<file path="src/rtl/toy_ldq_credit_rx.sv">
// Dual-lane load queue between the LSU issue buffer and the memory pipe, with credit return.
// Define TOY_LDQ_CREDIT_BATCH_EN to coalesce credits in batches of CREDIT_BATCH; otherwise one credit per pop.
package lsu_pkg;
  typedef struct packed {
    logic [11:0] addr;
    logic [3:0]  tag;
  } ldu_pld_t;
endpackage

module toy_ldq_credit_rx #(
  parameter int DEPTH        = 8,
  parameter int CREDIT_BATCH = 2
) (
  input  logic                    clk,
  input  logic                    rst,
  input  logic [1:0]              v_s_ldu_vld,
  input  lsu_pkg::ldu_pld_t [1:0] v_s_ldu_pld,
  output logic [1:0]              v_ldq_rdy,
  output logic                    m_mem_vld,
  output lsu_pkg::ldu_pld_t       m_mem_pld,
  input  logic                    m_mem_rdy,
  input  logic                    cancel_en,
  output logic                    ldu_credit_en,
  output logic [3:0]              ldu_credit_num,
  output logic [$clog2(DEPTH):0]  ldq_cnt
);
  localparam int AW = $clog2(DEPTH);
  localparam int PW = AW + 1;
  localparam logic [PW-1:0] DEPTH_P = PW'(DEPTH);
`ifdef TOY_LDQ_CREDIT_BATCH_EN
  localparam int BATCH_EFF = CREDIT_BATCH;
`else
  // CREDIT_BATCH is ignored: with a threshold of one every pop is its own batch.
  localparam int BATCH_EFF = 1 + 0 * CREDIT_BATCH;
`endif

  typedef enum logic {ST_RUN, ST_FLUSH} state_t;

  state_t            r_state;
  logic [PW-1:0]     r_wr_ptr;
  logic [PW-1:0]     r_rd_ptr;
  logic [PW-1:0]     r_cnt;
  logic [3:0]        r_credit_acc;
  lsu_pkg::ldu_pld_t r_mem [DEPTH];

  logic          w_full;
  logic [PW-1:0] w_free;
  logic          w_push0;
  logic          w_push1;
  logic          w_pop;
  logic [PW-1:0] w_push_n;
  logic [PW-1:0] w_wr_ptr_p1;
  logic [3:0]    w_credit_sum;

  assign w_full = (r_wr_ptr[AW-1:0] == r_rd_ptr[AW-1:0]) && (r_wr_ptr[AW] != r_rd_ptr[AW]);
  assign w_free = DEPTH_P - r_cnt;

  assign v_ldq_rdy[0] = (r_state == ST_RUN) && !w_full;
  assign v_ldq_rdy[1] = (r_state == ST_RUN) && (w_free >= PW'(2));

  // Lane1 rides only behind an accepted lane0 so the queue never holds a gap.
  assign w_push0     = v_s_ldu_vld[0] && v_ldq_rdy[0] && !cancel_en;
  assign w_push1     = w_push0 && v_s_ldu_vld[1] && v_ldq_rdy[1];
  assign w_push_n    = PW'(w_push0) + PW'(w_push1);
  assign w_wr_ptr_p1 = r_wr_ptr + PW'(1);

  assign m_mem_vld = (r_cnt != '0) && (r_state == ST_RUN) && !cancel_en;
  assign m_mem_pld = r_mem[r_rd_ptr[AW-1:0]];
  assign w_pop     = m_mem_vld && m_mem_rdy;
  assign ldq_cnt   = r_cnt;

  assign w_credit_sum = r_credit_acc + 4'(w_pop);

  // NOTE: entry storage has no reset; occupancy is tracked by the pointers, so stale data is never visible.
  always_ff @(posedge clk) begin
    if (w_push0) r_mem[r_wr_ptr[AW-1:0]]    <= v_s_ldu_pld[0];
    if (w_push1) r_mem[w_wr_ptr_p1[AW-1:0]] <= v_s_ldu_pld[1];
  end

  always_ff @(posedge clk or posedge rst) begin
    if (rst) begin
      r_state  <= ST_RUN;
      r_wr_ptr <= '0;
      r_rd_ptr <= '0;
      r_cnt    <= '0;
    end else begin
      r_state <= cancel_en ? ST_FLUSH : ST_RUN;
      if (cancel_en) begin
        r_wr_ptr <= '0;
        r_rd_ptr <= '0;
        r_cnt    <= '0;
      end else begin
        r_wr_ptr <= r_wr_ptr + w_push_n;
        r_rd_ptr <= r_rd_ptr + PW'(w_pop);
        r_cnt    <= r_cnt + w_push_n - PW'(w_pop);
      end
    end
  end

  // Credits flush on reaching the batch size, or as soon as the pop stream goes quiet.
  always_ff @(posedge clk or posedge rst) begin
    if (rst) begin
      r_credit_acc   <= '0;
      ldu_credit_en  <= 1'b0;
      ldu_credit_num <= '0;
    end else if (cancel_en) begin
      r_credit_acc   <= '0;
      ldu_credit_en  <= 1'b0;
      ldu_credit_num <= '0;
    end else if ((w_credit_sum >= 4'(BATCH_EFF)) || ((w_credit_sum != '0) && !w_pop)) begin
      r_credit_acc   <= '0;
      ldu_credit_en  <= 1'b1;
      ldu_credit_num <= w_credit_sum;
    end else begin
      r_credit_acc   <= w_credit_sum;
      ldu_credit_en  <= 1'b0;
    end
  end
endmodule
</file>
<file path="config.mk">
export PLATFORM = ihp-sg13g2
export DESIGN_NAME = toy_ldq_credit_rx
export DESIGN_NICKNAME = d
export VERILOG_FILES = /design/src/rtl/toy_ldq_credit_rx.sv
export SDC_FILE = /design/constraint.sdc
export NUM_CORES = 1
export LEC_CHECK = 0
export BUFFER_PORTS_ARGS = -buffer_cell sg13g2_buf_1
export CORE_ASPECT_RATIO = 1.25
export CORE_MARGIN = 25
export CORE_UTILIZATION = 50
export CTS_BUF_LIST = sg13g2_buf_8
export CTS_CLUSTER_SIZE = 8
export DETAILED_ROUTE_END_ITERATION = 8
export PLACE_DENSITY_LB_ADDON = 0.15
export SYNTH_ARGS = -nofsm -noshare
export SYNTH_HDL_FRONTEND = slang
export SYNTH_SLANG_ARGS = --single-unit
export TNS_END_PERCENT = 50
</file>
<file path="constraint.sdc">
create_clock -name clk -period 1.9 [get_ports clk]
set_input_delay 0.19 -clock clk [delete_from_list [all_inputs] [get_ports clk]]
set_output_delay 0.19 -clock clk [all_outputs]
set_load 0.02 [all_outputs]
</file>
<file path="ihp-sg13g2_excerpts/config.mk">
# Some lines of ihp-sg13g2/config.mk
# The design's config.mk overrides what is set with ?=.
export DONT_USE_CELLS += \
sg13g2_lgcp_1 \
sg13g2_sighold \
sg13g2_slgcp_1 \
sg13g2_dfrbp_2
export IO_PLACER_V ?= Metal2
export IO_PLACER_H ?= Metal3
export CORE_MARGIN ?= 17.5
export PLACE_DENSITY ?= 0.65
export MIN_ROUTING_LAYER    ?= Metal2
export MAX_ROUTING_LAYER    ?= Metal5
</file>
<file path="ihp-sg13g2_excerpts/tech.lef">
# Some lines of ihp-sg13g2/lef/sg13g2_tech.lef
LAYER Metal1
  TYPE ROUTING ;
  DIRECTION HORIZONTAL ;
  PITCH 0.42 ;
  WIDTH 0.16 ;
END Metal1
LAYER Metal2
  TYPE ROUTING ;
  DIRECTION VERTICAL ;
  PITCH 0.48 ;
  WIDTH 0.20 ;
END Metal2
LAYER Metal3
  TYPE ROUTING ;
  DIRECTION HORIZONTAL ;
  PITCH 0.42 ;
  WIDTH 0.20 ;
END Metal3
LAYER Metal4
  TYPE ROUTING ;
  DIRECTION VERTICAL ;
  PITCH 0.48 ;
  WIDTH 0.20 ;
END Metal4
LAYER Metal5
  TYPE ROUTING ;
  DIRECTION HORIZONTAL ;
  PITCH 0.42 ;
  WIDTH 0.20 ;
END Metal5
# Some lines of ihp-sg13g2/lef/sg13g2_stdcell.lef
SITE CoreSite
  CLASS CORE ;
  SIZE 0.48 BY 3.78 ;
END CoreSite
</file>
<file path="ihp-sg13g2_excerpts/setRC.tcl">
# Some lines of ihp-sg13g2/setRC.tcl
# Resistance in kohm and capacitance in pF, per um of wire. Final timing uses extracted values instead.
set_layer_rc -layer Metal2 -resistance 2.53519E-03 -capacitance 1.69121E-04
set_layer_rc -layer Metal3 -resistance 1.54329E-03 -capacitance 1.82832E-04
set_layer_rc -layer Metal4 -resistance 6.31424E-04 -capacitance 1.66454E-04
set_layer_rc -layer Metal5 -resistance 6.84051E-04 -capacitance 8.57431E-05
set_wire_rc -signal -resistance 2.07259E-03 -capacitance 1.73072E-04
set_wire_rc -clock -resistance 2.48603E-03 -capacitance 1.44812E-04
</file>
<file path="ihp-sg13g2_excerpts/cells.lib">
/* Excerpt of the cell library that the flow read, with its values unchanged. Cells: for some kinds
   of gate, the type with the most total area after synthesis. It also covers part of the worst
   setup path after synthesis. Delay tables are given for some arcs of that path, cut to the rows
   and columns near its slews and loads. Of an arc's conditions, only those that set its delay on
   the path are kept. The other tables are samples, cut to their first index points. Other cells,
   attributes and tables are omitted. */
/* ihp-sg13g2/lib/sg13g2_stdcell_typ_1p20V_25C.lib */
library (sg13g2_stdcell_typ_1p20V_25C) {
  delay_model : table_lookup;
  capacitive_load_unit (1,pf);
  leakage_power_unit : "1pW";
  time_unit : "1ns";
  voltage_unit : "1V";
  input_threshold_pct_fall : 50;
  input_threshold_pct_rise : 50;
  nom_temperature : 25;
  nom_voltage : 1.2;
  output_threshold_pct_fall : 50;
  output_threshold_pct_rise : 50;
  slew_lower_threshold_pct_fall : 20;
  slew_lower_threshold_pct_rise : 20;
  slew_upper_threshold_pct_fall : 80;
  slew_upper_threshold_pct_rise : 80;
  operating_conditions (sg13g2_stdcell_typ_1p20V_25C) {
    process : 1;
    temperature : 25;
    voltage : 1.2;
  }
  power_lut_template (POWER_7x7ds1) {
    variable_1 : input_transition_time;
    variable_2 : total_output_net_capacitance;
  }
  lu_table_template (TIMING_DELAY_7x7ds1) {
    variable_1 : input_net_transition;
    variable_2 : total_output_net_capacitance;
  }
  power_lut_template (passive_POWER_7x1ds1) {
    variable_1 : input_transition_time;
  }
  cell (sg13g2_a221oi_1) {
    area : 14.5152;
    pin (Y) {
      direction : "output";
      function : "!((A1*A2)+(B1*B2)+C1)";
      timing () {
        related_pin : "A2";
        timing_sense : negative_unate;
        timing_type : combinational;
        when : "(A1 * B1 * !B2 * !C1)";
        cell_rise (TIMING_DELAY_7x7ds1) {
          index_1 ("0.0186, 0.0966");
          index_2 ("0.001, 0.0234, 0.039");
          values ( \
            "0.118621, 0.318279, 0.455509", \
            "0.148888, 0.349803, 0.48724" \
          );
        }
      }
    }
    pin (A1) {
      direction : "input";
      capacitance : 0.00296655;
    }
    pin (A2) {
      direction : "input";
      capacitance : 0.00300247;
    }
    pin (B1) {
      direction : "input";
      capacitance : 0.00292453;
    }
    pin (B2) {
      direction : "input";
      capacitance : 0.00302059;
    }
    pin (C1) {
      direction : "input";
      capacitance : 0.0028559;
    }
  }
  cell (sg13g2_a22oi_1) {
    area : 10.8486;
    cell_leakage_power : 138.865;
    pin (Y) {
      direction : "output";
      function : "!((A1*A2)+(B1*B2))";
    }
    pin (A1) {
      direction : "input";
      capacitance : 0.00310361;
    }
    pin (A2) {
      direction : "input";
      capacitance : 0.00309569;
    }
    pin (B1) {
      direction : "input";
      capacitance : 0.00303787;
    }
    pin (B2) {
      direction : "input";
      capacitance : 0.00301539;
    }
  }
  cell (sg13g2_buf_2) {
    area : 9.072;
    pin (X) {
      direction : "output";
      function : "A";
      timing () {
        related_pin : "A";
        timing_sense : positive_unate;
        timing_type : combinational;
        cell_rise (TIMING_DELAY_7x7ds1) {
          index_1 ("0.0966, 0.174");
          index_2 ("0.001, 0.0468, 0.078");
          values ( \
            "0.0935084, 0.164723, 0.20844", \
            "0.117733, 0.190429, 0.234213" \
          );
        }
      }
    }
    pin (A) {
      direction : "input";
      capacitance : 0.00261926;
    }
  }
  cell (sg13g2_buf_4) {
    area : 14.5152;
    pin (X) {
      direction : "output";
      function : "A";
      timing () {
        related_pin : "A";
        timing_sense : positive_unate;
        timing_type : combinational;
        cell_rise (TIMING_DELAY_7x7ds1) {
          index_1 ("0.0186, 0.0966, 0.174");
          index_2 ("0.001, 0.0936, 0.156");
          values ( \
            "0.0708627, 0.146472, 0.190494", \
            "0.112562, 0.189354, 0.233147", \
            "0.142069, 0.221334, 0.264958" \
          );
        }
      }
    }
    pin (A) {
      direction : "input";
      capacitance : 0.00370215;
    }
  }
  cell (sg13g2_dfrbpq_1) {
    area : 48.9888;
    cell_leakage_power : 510.516;
    pin (Q) {
      direction : "output";
      function : "IQ";
      timing () {
        related_pin : "CLK";
        timing_sense : non_unate;
        timing_type : rising_edge;
        cell_fall (TIMING_DELAY_7x7ds1) {
          index_1 ("0.0186, 0.0966");
          index_2 ("0.001, 0.0234, 0.039, 0.0648");
          values ( \
            "0.154285, 0.209118, 0.243731, 0.300859", \
            "0.191894, 0.246853, 0.281603, 0.338701" \
          );
        }
      }
    }
    pin (CLK) {
      direction : "input";
      capacitance : 0.00276968;
      internal_power () {
        rise_power (passive_POWER_7x1ds1) {
          index_1 ("0.0186, 0.0966");
          values ( \
            "0.0110468, 0.0106605" \
          );
        }
      }
    }
    pin (D) {
      direction : "input";
      capacitance : 0.00141962;
    }
    pin (RESET_B) {
      direction : "input";
      capacitance : 0.00508666;
    }
    ff (IQ,IQN) {
      clear : "RESET_B'";
      clocked_on : "CLK";
      next_state : "D";
    }
  }
  cell (sg13g2_mux2_1) {
    area : 18.144;
    cell_leakage_power : 246.339;
    pin (X) {
      direction : "output";
      function : "(!S*A0)+(S*A1)";
      timing () {
        related_pin : "S";
        timing_sense : negative_unate;
        timing_type : combinational;
        when : "(A0 * !A1)";
        cell_fall (TIMING_DELAY_7x7ds1) {
          index_1 ("0.0186, 0.0966, 0.174");
          index_2 ("0.001, 0.0234");
          values ( \
            "0.138607, 0.204684", \
            "0.171992, 0.237997", \
            "0.193266, 0.259153" \
          );
        }
      }
      internal_power () {
        related_pin : "S";
        rise_power (POWER_7x7ds1) {
          index_1 ("0.0186, 0.0966, 0.174");
          index_2 ("0.001, 0.0234");
          values ( \
            "0.00907677, 0.00945737", \
            "0.00898543, 0.00934673", \
            "0.00895423, 0.00924473" \
          );
        }
      }
    }
    pin (A0) {
      direction : "input";
      capacitance : 0.00278055;
    }
    pin (A1) {
      direction : "input";
      capacitance : 0.00288461;
    }
    pin (S) {
      direction : "input";
      capacitance : 0.00505031;
    }
  }
  cell (sg13g2_nand3_1) {
    area : 9.072;
    pin (Y) {
      direction : "output";
      function : "!(A*B*C)";
      timing () {
        related_pin : "B";
        timing_sense : negative_unate;
        timing_type : combinational;
        cell_fall (TIMING_DELAY_7x7ds1) {
          index_1 ("0.0186, 0.0966, 0.174");
          index_2 ("0.001, 0.0234");
          values ( \
            "0.0533148, 0.188643", \
            "0.0793009, 0.223065", \
            "0.0964369, 0.254611" \
          );
        }
      }
    }
    pin (A) {
      direction : "input";
      capacitance : 0.00287977;
    }
    pin (B) {
      direction : "input";
      capacitance : 0.00300949;
    }
    pin (C) {
      direction : "input";
      capacitance : 0.00297917;
    }
  }
  cell (sg13g2_nor2b_1) {
    area : 9.072;
    pin (Y) {
      direction : "output";
      function : "!(A+!B_N)";
      timing () {
        related_pin : "B_N";
        timing_sense : positive_unate;
        timing_type : combinational;
        cell_fall (TIMING_DELAY_7x7ds1) {
          index_1 ("0.0966, 0.174");
          index_2 ("0.001, 0.0234, 0.039");
          values ( \
            "0.0923238, 0.147495, 0.182569", \
            "0.113054, 0.169206, 0.204346" \
          );
        }
      }
    }
    pin (A) {
      direction : "input";
      capacitance : 0.00292348;
    }
    pin (B_N) {
      direction : "input";
      capacitance : 0.00226593;
    }
  }
}
</file>
# == After elaboration in Yosys (flattened, before gate mapping) ==
# Memory sizes are Yosys's and may differ from the RTL's.
# Cells that the tools add are included.
# word_totals
register_bits,22
ramBits,128
input_bits,38
output_inout_bits,28
word_cells,53
n_memories,1
# op_classes
addsub,8
n_lt_le_gt_ge,2
n_eq_ne,2
mux,14
bitwise,1
reduce_logical,18
# mem_list
memory,depth,width,rd,rd_clocked_by_memory_dff,wr,line,rtl
r_mem,8,16,1,0,2,44,lsu_pkg::ldu_pld_t r_mem [DEPTH];
# ops
operator,n
$mux 4,7
$logic_and 1x1->1,11
$add 4x1->4,2
$add 4x2->4,2
$reduce_bool 4->1,2
$mux 1,7
$ge 4x1->1 const B,1
$ge 4x2->1 const B,1
$sub 4x1->4,1
$sub 4x4->4 const A,1
$add 3x1->3 const B,1
$eq 3x3->1,1
$logic_not 1->1,3
$add 1x1->2,1
$reduce_bool 2->1,1
$logic_or 1x1->1,1
$ne 1x1->1,1
$not 1->1,1

# == Logic depth before layout (Yosys ltp) ==
# logic_depth
depth_word,12
ltp_mapped,11
mapped_depth_nobuf,5

# == Least setup slack after synthesis ==
# OpenSTA, ideal clock, no wires.
# synth_timing
path_kind,reg2reg
from,"reg r_cnt[0], in the netlist ldq_cnt[0]"
to,mem r_mem[4][10] (netlist name)
setup_ps,122
arrival_ps,1241
required_time_ps,1778
setup_slack_ps,537
stages_incl_launch_ff,9
path_buffers,3
synth_period_minus_slack_ps,1363
cell_sequence,dfrbpq_1 -> nor2b_1 -> a221oi_1 -> buf_2 -> nand3_1 -> a21oi_1 -> buf_4 -> buf_4 -> mux2_1
# synth_lines
element,line,rtl
start: declaration,42,logic [PW-1:0] r_cnt;
start signal: assignment,95,r_cnt <= r_cnt + w_push_n - PW'(w_pop);
end: declaration,44,

# == Use of the excerpt's cells after synthesis ==
# synth_cells_by_type
cell_type,n,total_area_um2
dfrbpq_1,144,7054.4
mux2_1,146,2649.0
a22oi_1,66,716.0
buf_4,22,319.3
buf_2,10,90.7
nand3_1,5,45.4
nor2b_1,5,45.4
a221oi_1,3,43.5
types not in the excerpt (25),331,3879.2
total,732,14842.9

# == Cell delays on the worst setup path before layout ==
# OpenSTA, ideal clock, no wires.
# synth_path_start
path_kind,reg2reg
launch_clk_at_ns,0.0000
# synth_path_arcs
cell_type,pins,edges,input_transition_ns,fanout,load_pF,arc_delay_ns,out_arrival_ns
dfrbpq_1,CLK -> Q,rise -> fall,0.0000,7,0.0367,0.2296,0.2296
nor2b_1,B_N -> Y,fall -> fall,0.1183,2,0.0060,0.1105,0.3402
a221oi_1,A2 -> Y,fall -> rise,0.0514,2,0.0050,0.1673,0.5074
buf_2,A -> X,rise -> rise,0.1338,10,0.0303,0.1511,0.6585
nand3_1,B -> Y,rise -> fall,0.0746,1,0.0030,0.0848,0.7434
a21oi_1,A1 -> Y,fall -> rise,0.0715,1,0.0039,0.0818,0.8252
buf_4,A -> X,rise -> rise,0.0693,7,0.0344,0.1255,0.9507
buf_4,A -> X,rise -> rise,0.0524,10,0.0510,0.1300,1.0807
mux2_1,S -> X,rise -> fall,0.0674,1,0.0014,0.1607,1.2415
# synth_path_end
arrival_ns,1.2415
required_time_ns,1.7782
setup_slack_ns,0.5368

==> load_flow_metrics.sql <==
INSERT INTO impl_metrics (metric_group, metric, value, unit) VALUES
('cells_and_area', 'sequential_cell_area', '7050', 'µm²'),
('outcome', 'failed_checks', 'fanout limit', ''),
('drt', 'initial_detailed_routing_violation_count', '376', ''),
('setup_path', 'critical_path.n_buffers_inverters', '4', ''),
('pwr', 'p_comb_frac', '0.102', ''),
('drt', 'drt_pass1_iterations', '4', ''),
('clock_tree', 'clk_latency', '0.32', 'ns'),
('sta', 'rsz0062_at_grt', 'false', ''),
('drt', 'route.detailed.vias_per_inst', '6.35', ''),
('pwr', 'switching_pwr', '0.00154', 'W'),
('synthesis', 'syn-instance-count', '732', ''),
('sta', 'final.setup_skew', '0.0127', 'ns'),
('floorplanning', 'core_region_area', '29000', 'µm²'),
('cells_and_area', 'layout_commonest_cell', 'sg13g2_mux2_1', ''),
('global_route', 'grt_start_max_net_pins', '17', ''),
('synthesis', 'synthesis.yosys.warnings', '1', ''),
('clock_tree', 'clock-root-buffer', 'sg13g2_buf_8', ''),
('cells_and_area', 'multi_input_logic_area', '6300', 'µm²'),
('sta', 'finalSetupViolCount', '0', ''),
('floorplanning', 'floorplan.rows', '50', ''),
('sta', 'post-route-worst-setup-slack', '0.123', 'ns'),
('clock_tree', 'cts_setup_buffers', '0', ''),
('pwr', 'power.share.sequential', '0.543', ''),
('sta', 'fanout_violations', '1', ''),
('setup_path', 'crit_path_cell_chain', 'buf_1, buf_1, buf_2, mux4_1, mux2_1, buf_1', ''),
('synthesis', 'ys_ff_latch', '144', ''),
('synthesis', 'post_synth_xor_area_fraction', '0.00978', ''),
('cells_and_area', 'design.final.nets', '989', ''),
('clock_tree', 'clkTransAtPathRegs', '0.03', 'ns'),
('synthesis', 'number_of_unique_standard_cell_types_used_by_synthesis', '33', ''),
('clock_tree', 'cts-buffers-inserted', '49', ''),
('sta', 'fin_setup_tns', '0', 'ns'),
('synthesis', 'post_synth_mux_area_share', '0.261', ''),
('clock_tree', 'cts_htree_levels', '5', ''),
('placed_design', 'dpl.cell_count', '900', ''),
('global_route', 'number_of_global_route_vias_before_repair', '6407', ''),
('min_path', 'min_path_type', 'in -> async', ''),
('setup_path', 'timing.setup.critical_path_class', 'reg -> out', ''),
('global_route', 'global_route_congestion_overflow_total', '0', ''),
('synthesis', 'synthesis.area', '14800', 'µm²'),
('drt', 'avgRoutedWirePerCell', '32.7', 'µm'),
('global_route', 'number_of_antenna_violations_at_the_first_check_in_global_routing', '0', ''),
('outcome', 'run_status', 'complete, but fails checks', ''),
('cells_and_area', 'final_cells', '965', ''),
('setup_path', 'critical_path.max_stage_delay', '0.23', 'ns'),
('synthesis', 'postSynth.topFlopCell', 'sg13g2_dfrbpq_1', ''),
('placed_design', 'io_buffers', '65', ''),
('drt', 'post-route-drc-count', '0', ''),
('drt', 'vias', '6126', ''),
('clock_tree', 'clock_path_buffers', '3', ''),
('drt', 'ant_nets', '0', ''),
('floorplanning', 'io-pin-count', '66', ''),
('setup_path', 'cp_common_cell', 'sg13g2_buf_1', ''),
('setup_path', 'critical_path.top_delay_family', 'buffers and inverters', ''),
('cells_and_area', 'syn_to_final_growth', '14.3', '%'),
('sta', 'fmax', '563', 'MHz'),
('clock_tree', 'tritoncts', 'done', ''),
('setup_path', 'cp-end-kind', 'output port', ''),
('pwr', 'vdd_ir_drop_max', '8970', 'µV'),
('synthesis', 'post_synth_and_or_nand_nor_area_fraction', '0.0578', ''),
('sta', 'hold_violations', '0', ''),
('sta', 'worst_slew_margin_rel', '0.857', ''),
('sta', 'tightestPinTransition', '0.358', 'ns'),
('job', 'number_of_violations_of_the_max_capacitance_limit', '0', ''),
('synthesis', 'postSynthAreaPerCell', '20.3', 'µm²'),
('cells_and_area', 'most-common-layout-cells', 'sg13g2_mux2_1 (146), sg13g2_dfrbpq_1 (144), sg13g2_tiehi (128)', ''),
('sta', 'min_period', '1.78', 'ns'),
('pwr', 'power.density_cell_area', '490', 'nW/µm²'),
('synthesis', 'synth_compound_gate_area_share', '0.0960', ''),
('cells_and_area', 'post-route-util', '0.584', ''),
('drt', 'drt_wl_total', '31.6', 'mm');
cells in the mapped netlist (3+ instances only):
master,number,area [µm²]
sg13g2_a21oi_1,5,45.4
sg13g2_a221oi_1,3,43.5
sg13g2_a22oi_1,66,716
sg13g2_and2_1,3,27.2
sg13g2_and3_1,6,76.2
sg13g2_and4_1,7,102
sg13g2_buf_1,51,370
sg13g2_buf_2,10,90.7
sg13g2_buf_4,22,319
sg13g2_buf_8,13,307
sg13g2_dfrbpq_1,144,7050
sg13g2_inv_1,73,397
sg13g2_mux2_1,146,2650
sg13g2_mux4_1,32,1220
sg13g2_nand2_1,5,36.3
sg13g2_nand2b_1,8,72.6
sg13g2_nand3_1,5,45.4
sg13g2_nand4_1,4,43.5
sg13g2_nor2_1,21,152
sg13g2_nor2b_1,5,45.4
sg13g2_nor3_1,4,36.3
sg13g2_nor4_1,5,54.4
sg13g2_o21ai_1,67,608
sg13g2_or2_1,8,72.6
sg13g2_xnor2_1,5,72.6
sg13g2_xor2_1,5,72.6
flip-flops by register name, indices dropped and copies added (netlist names):
signal and flops:
r_rd_ptr 4, ldu_credit_en 1, r_mem 128, ldq_cnt 4, r_state 1, ldu_credit_num 2
r_wr_ptr 4
per-layer routing:
layer	vias up	track usage	wire length (µm)
Metal1	3066	-	-
Metal2	2873	0.226	16900
Metal3	187	0.128	13100
Metal4	0	0.00214	1590
Metal5	-	0	0
area by class of cell:
| class | instances | share of cell area |
|---|---|---|
| tie cells | 128 | 0.0548 |
| clock buffers | 49 | 0.0681 |
| inverters | 73 | 0.0234 |
| flip-flops and latches | 144 | 0.416 |
| clock inverters | 16 | 0.00513 |
| multi-input cells | 418 | 0.371 |
| repair buffers | 137 | 0.0615 |
final timing paths:
kind,from,to,slack (ns),cells past startpoint
min in group clk,m_mem_rdy,ldu_credit_en,0.15,3
max in group asynchronous,rst,r_rd_ptr[3],1.24,4
setup reg to reg,ldq_cnt[2],r_mem[7][11],0.19,7
hold reg to reg,ldu_credit_num[2],ldu_credit_num[2],0.29,2
hold / removal,rst,ldq_cnt[1],0.14,2
setup / recovery,r_rd_ptr[0],m_mem_pld[5],0.12,6
what timing repair did:
action / in CTS / in global routing
hold buffers: 0 / 0
endpoints found under the setup margin: 6 / 10
cloned: 0 / 0
resized for setup: 2 / 4
power by group through the flow:
stage               Combinational (W)  Clock (W)  Sequential (W)
floorplan                    0.000676          0         0.00450
CTS                          0.000851    0.00296         0.00451
finish                       0.000845    0.00295         0.00451
global placement             0.000825          0         0.00453
detailed placement           0.000842          0         0.00454
global route                 0.000929    0.00312         0.00453
logic make-up (layout without fill, tap and decap cells):
logic type      Yosys count  in the layout
buf+inv                 169            275
xor+xnor                 10             10
compound gates          142            142
flops                   144            144
mux                     178            178
simple gates             88             88
other cells               1            128
worst reg2reg max path: stages, from the launching register on:
cell             delay [ns]
sg13g2_dfrbpq_1        0.24
sg13g2_nor2_1          0.11
sg13g2_a221oi_1        0.24
sg13g2_buf_1           0.22
sg13g2_and3_1          0.21
sg13g2_or2_1           0.18
sg13g2_buf_1           0.28
sg13g2_o21ai_1         0.11
per-stage QoR:
step	hold WS, ns	instance area, µm²	power (W)
after floorplan	0.222	15800	0.00517
after global placement	0.283	15700	0.00536
after detailed placement	0.288	15700	0.00538
after CTS	0.125	17000	0.00833
after global routing	0.121	17000	0.00859
final	0.140	17000	0.00831
Power figures use the tool's default switching activity.
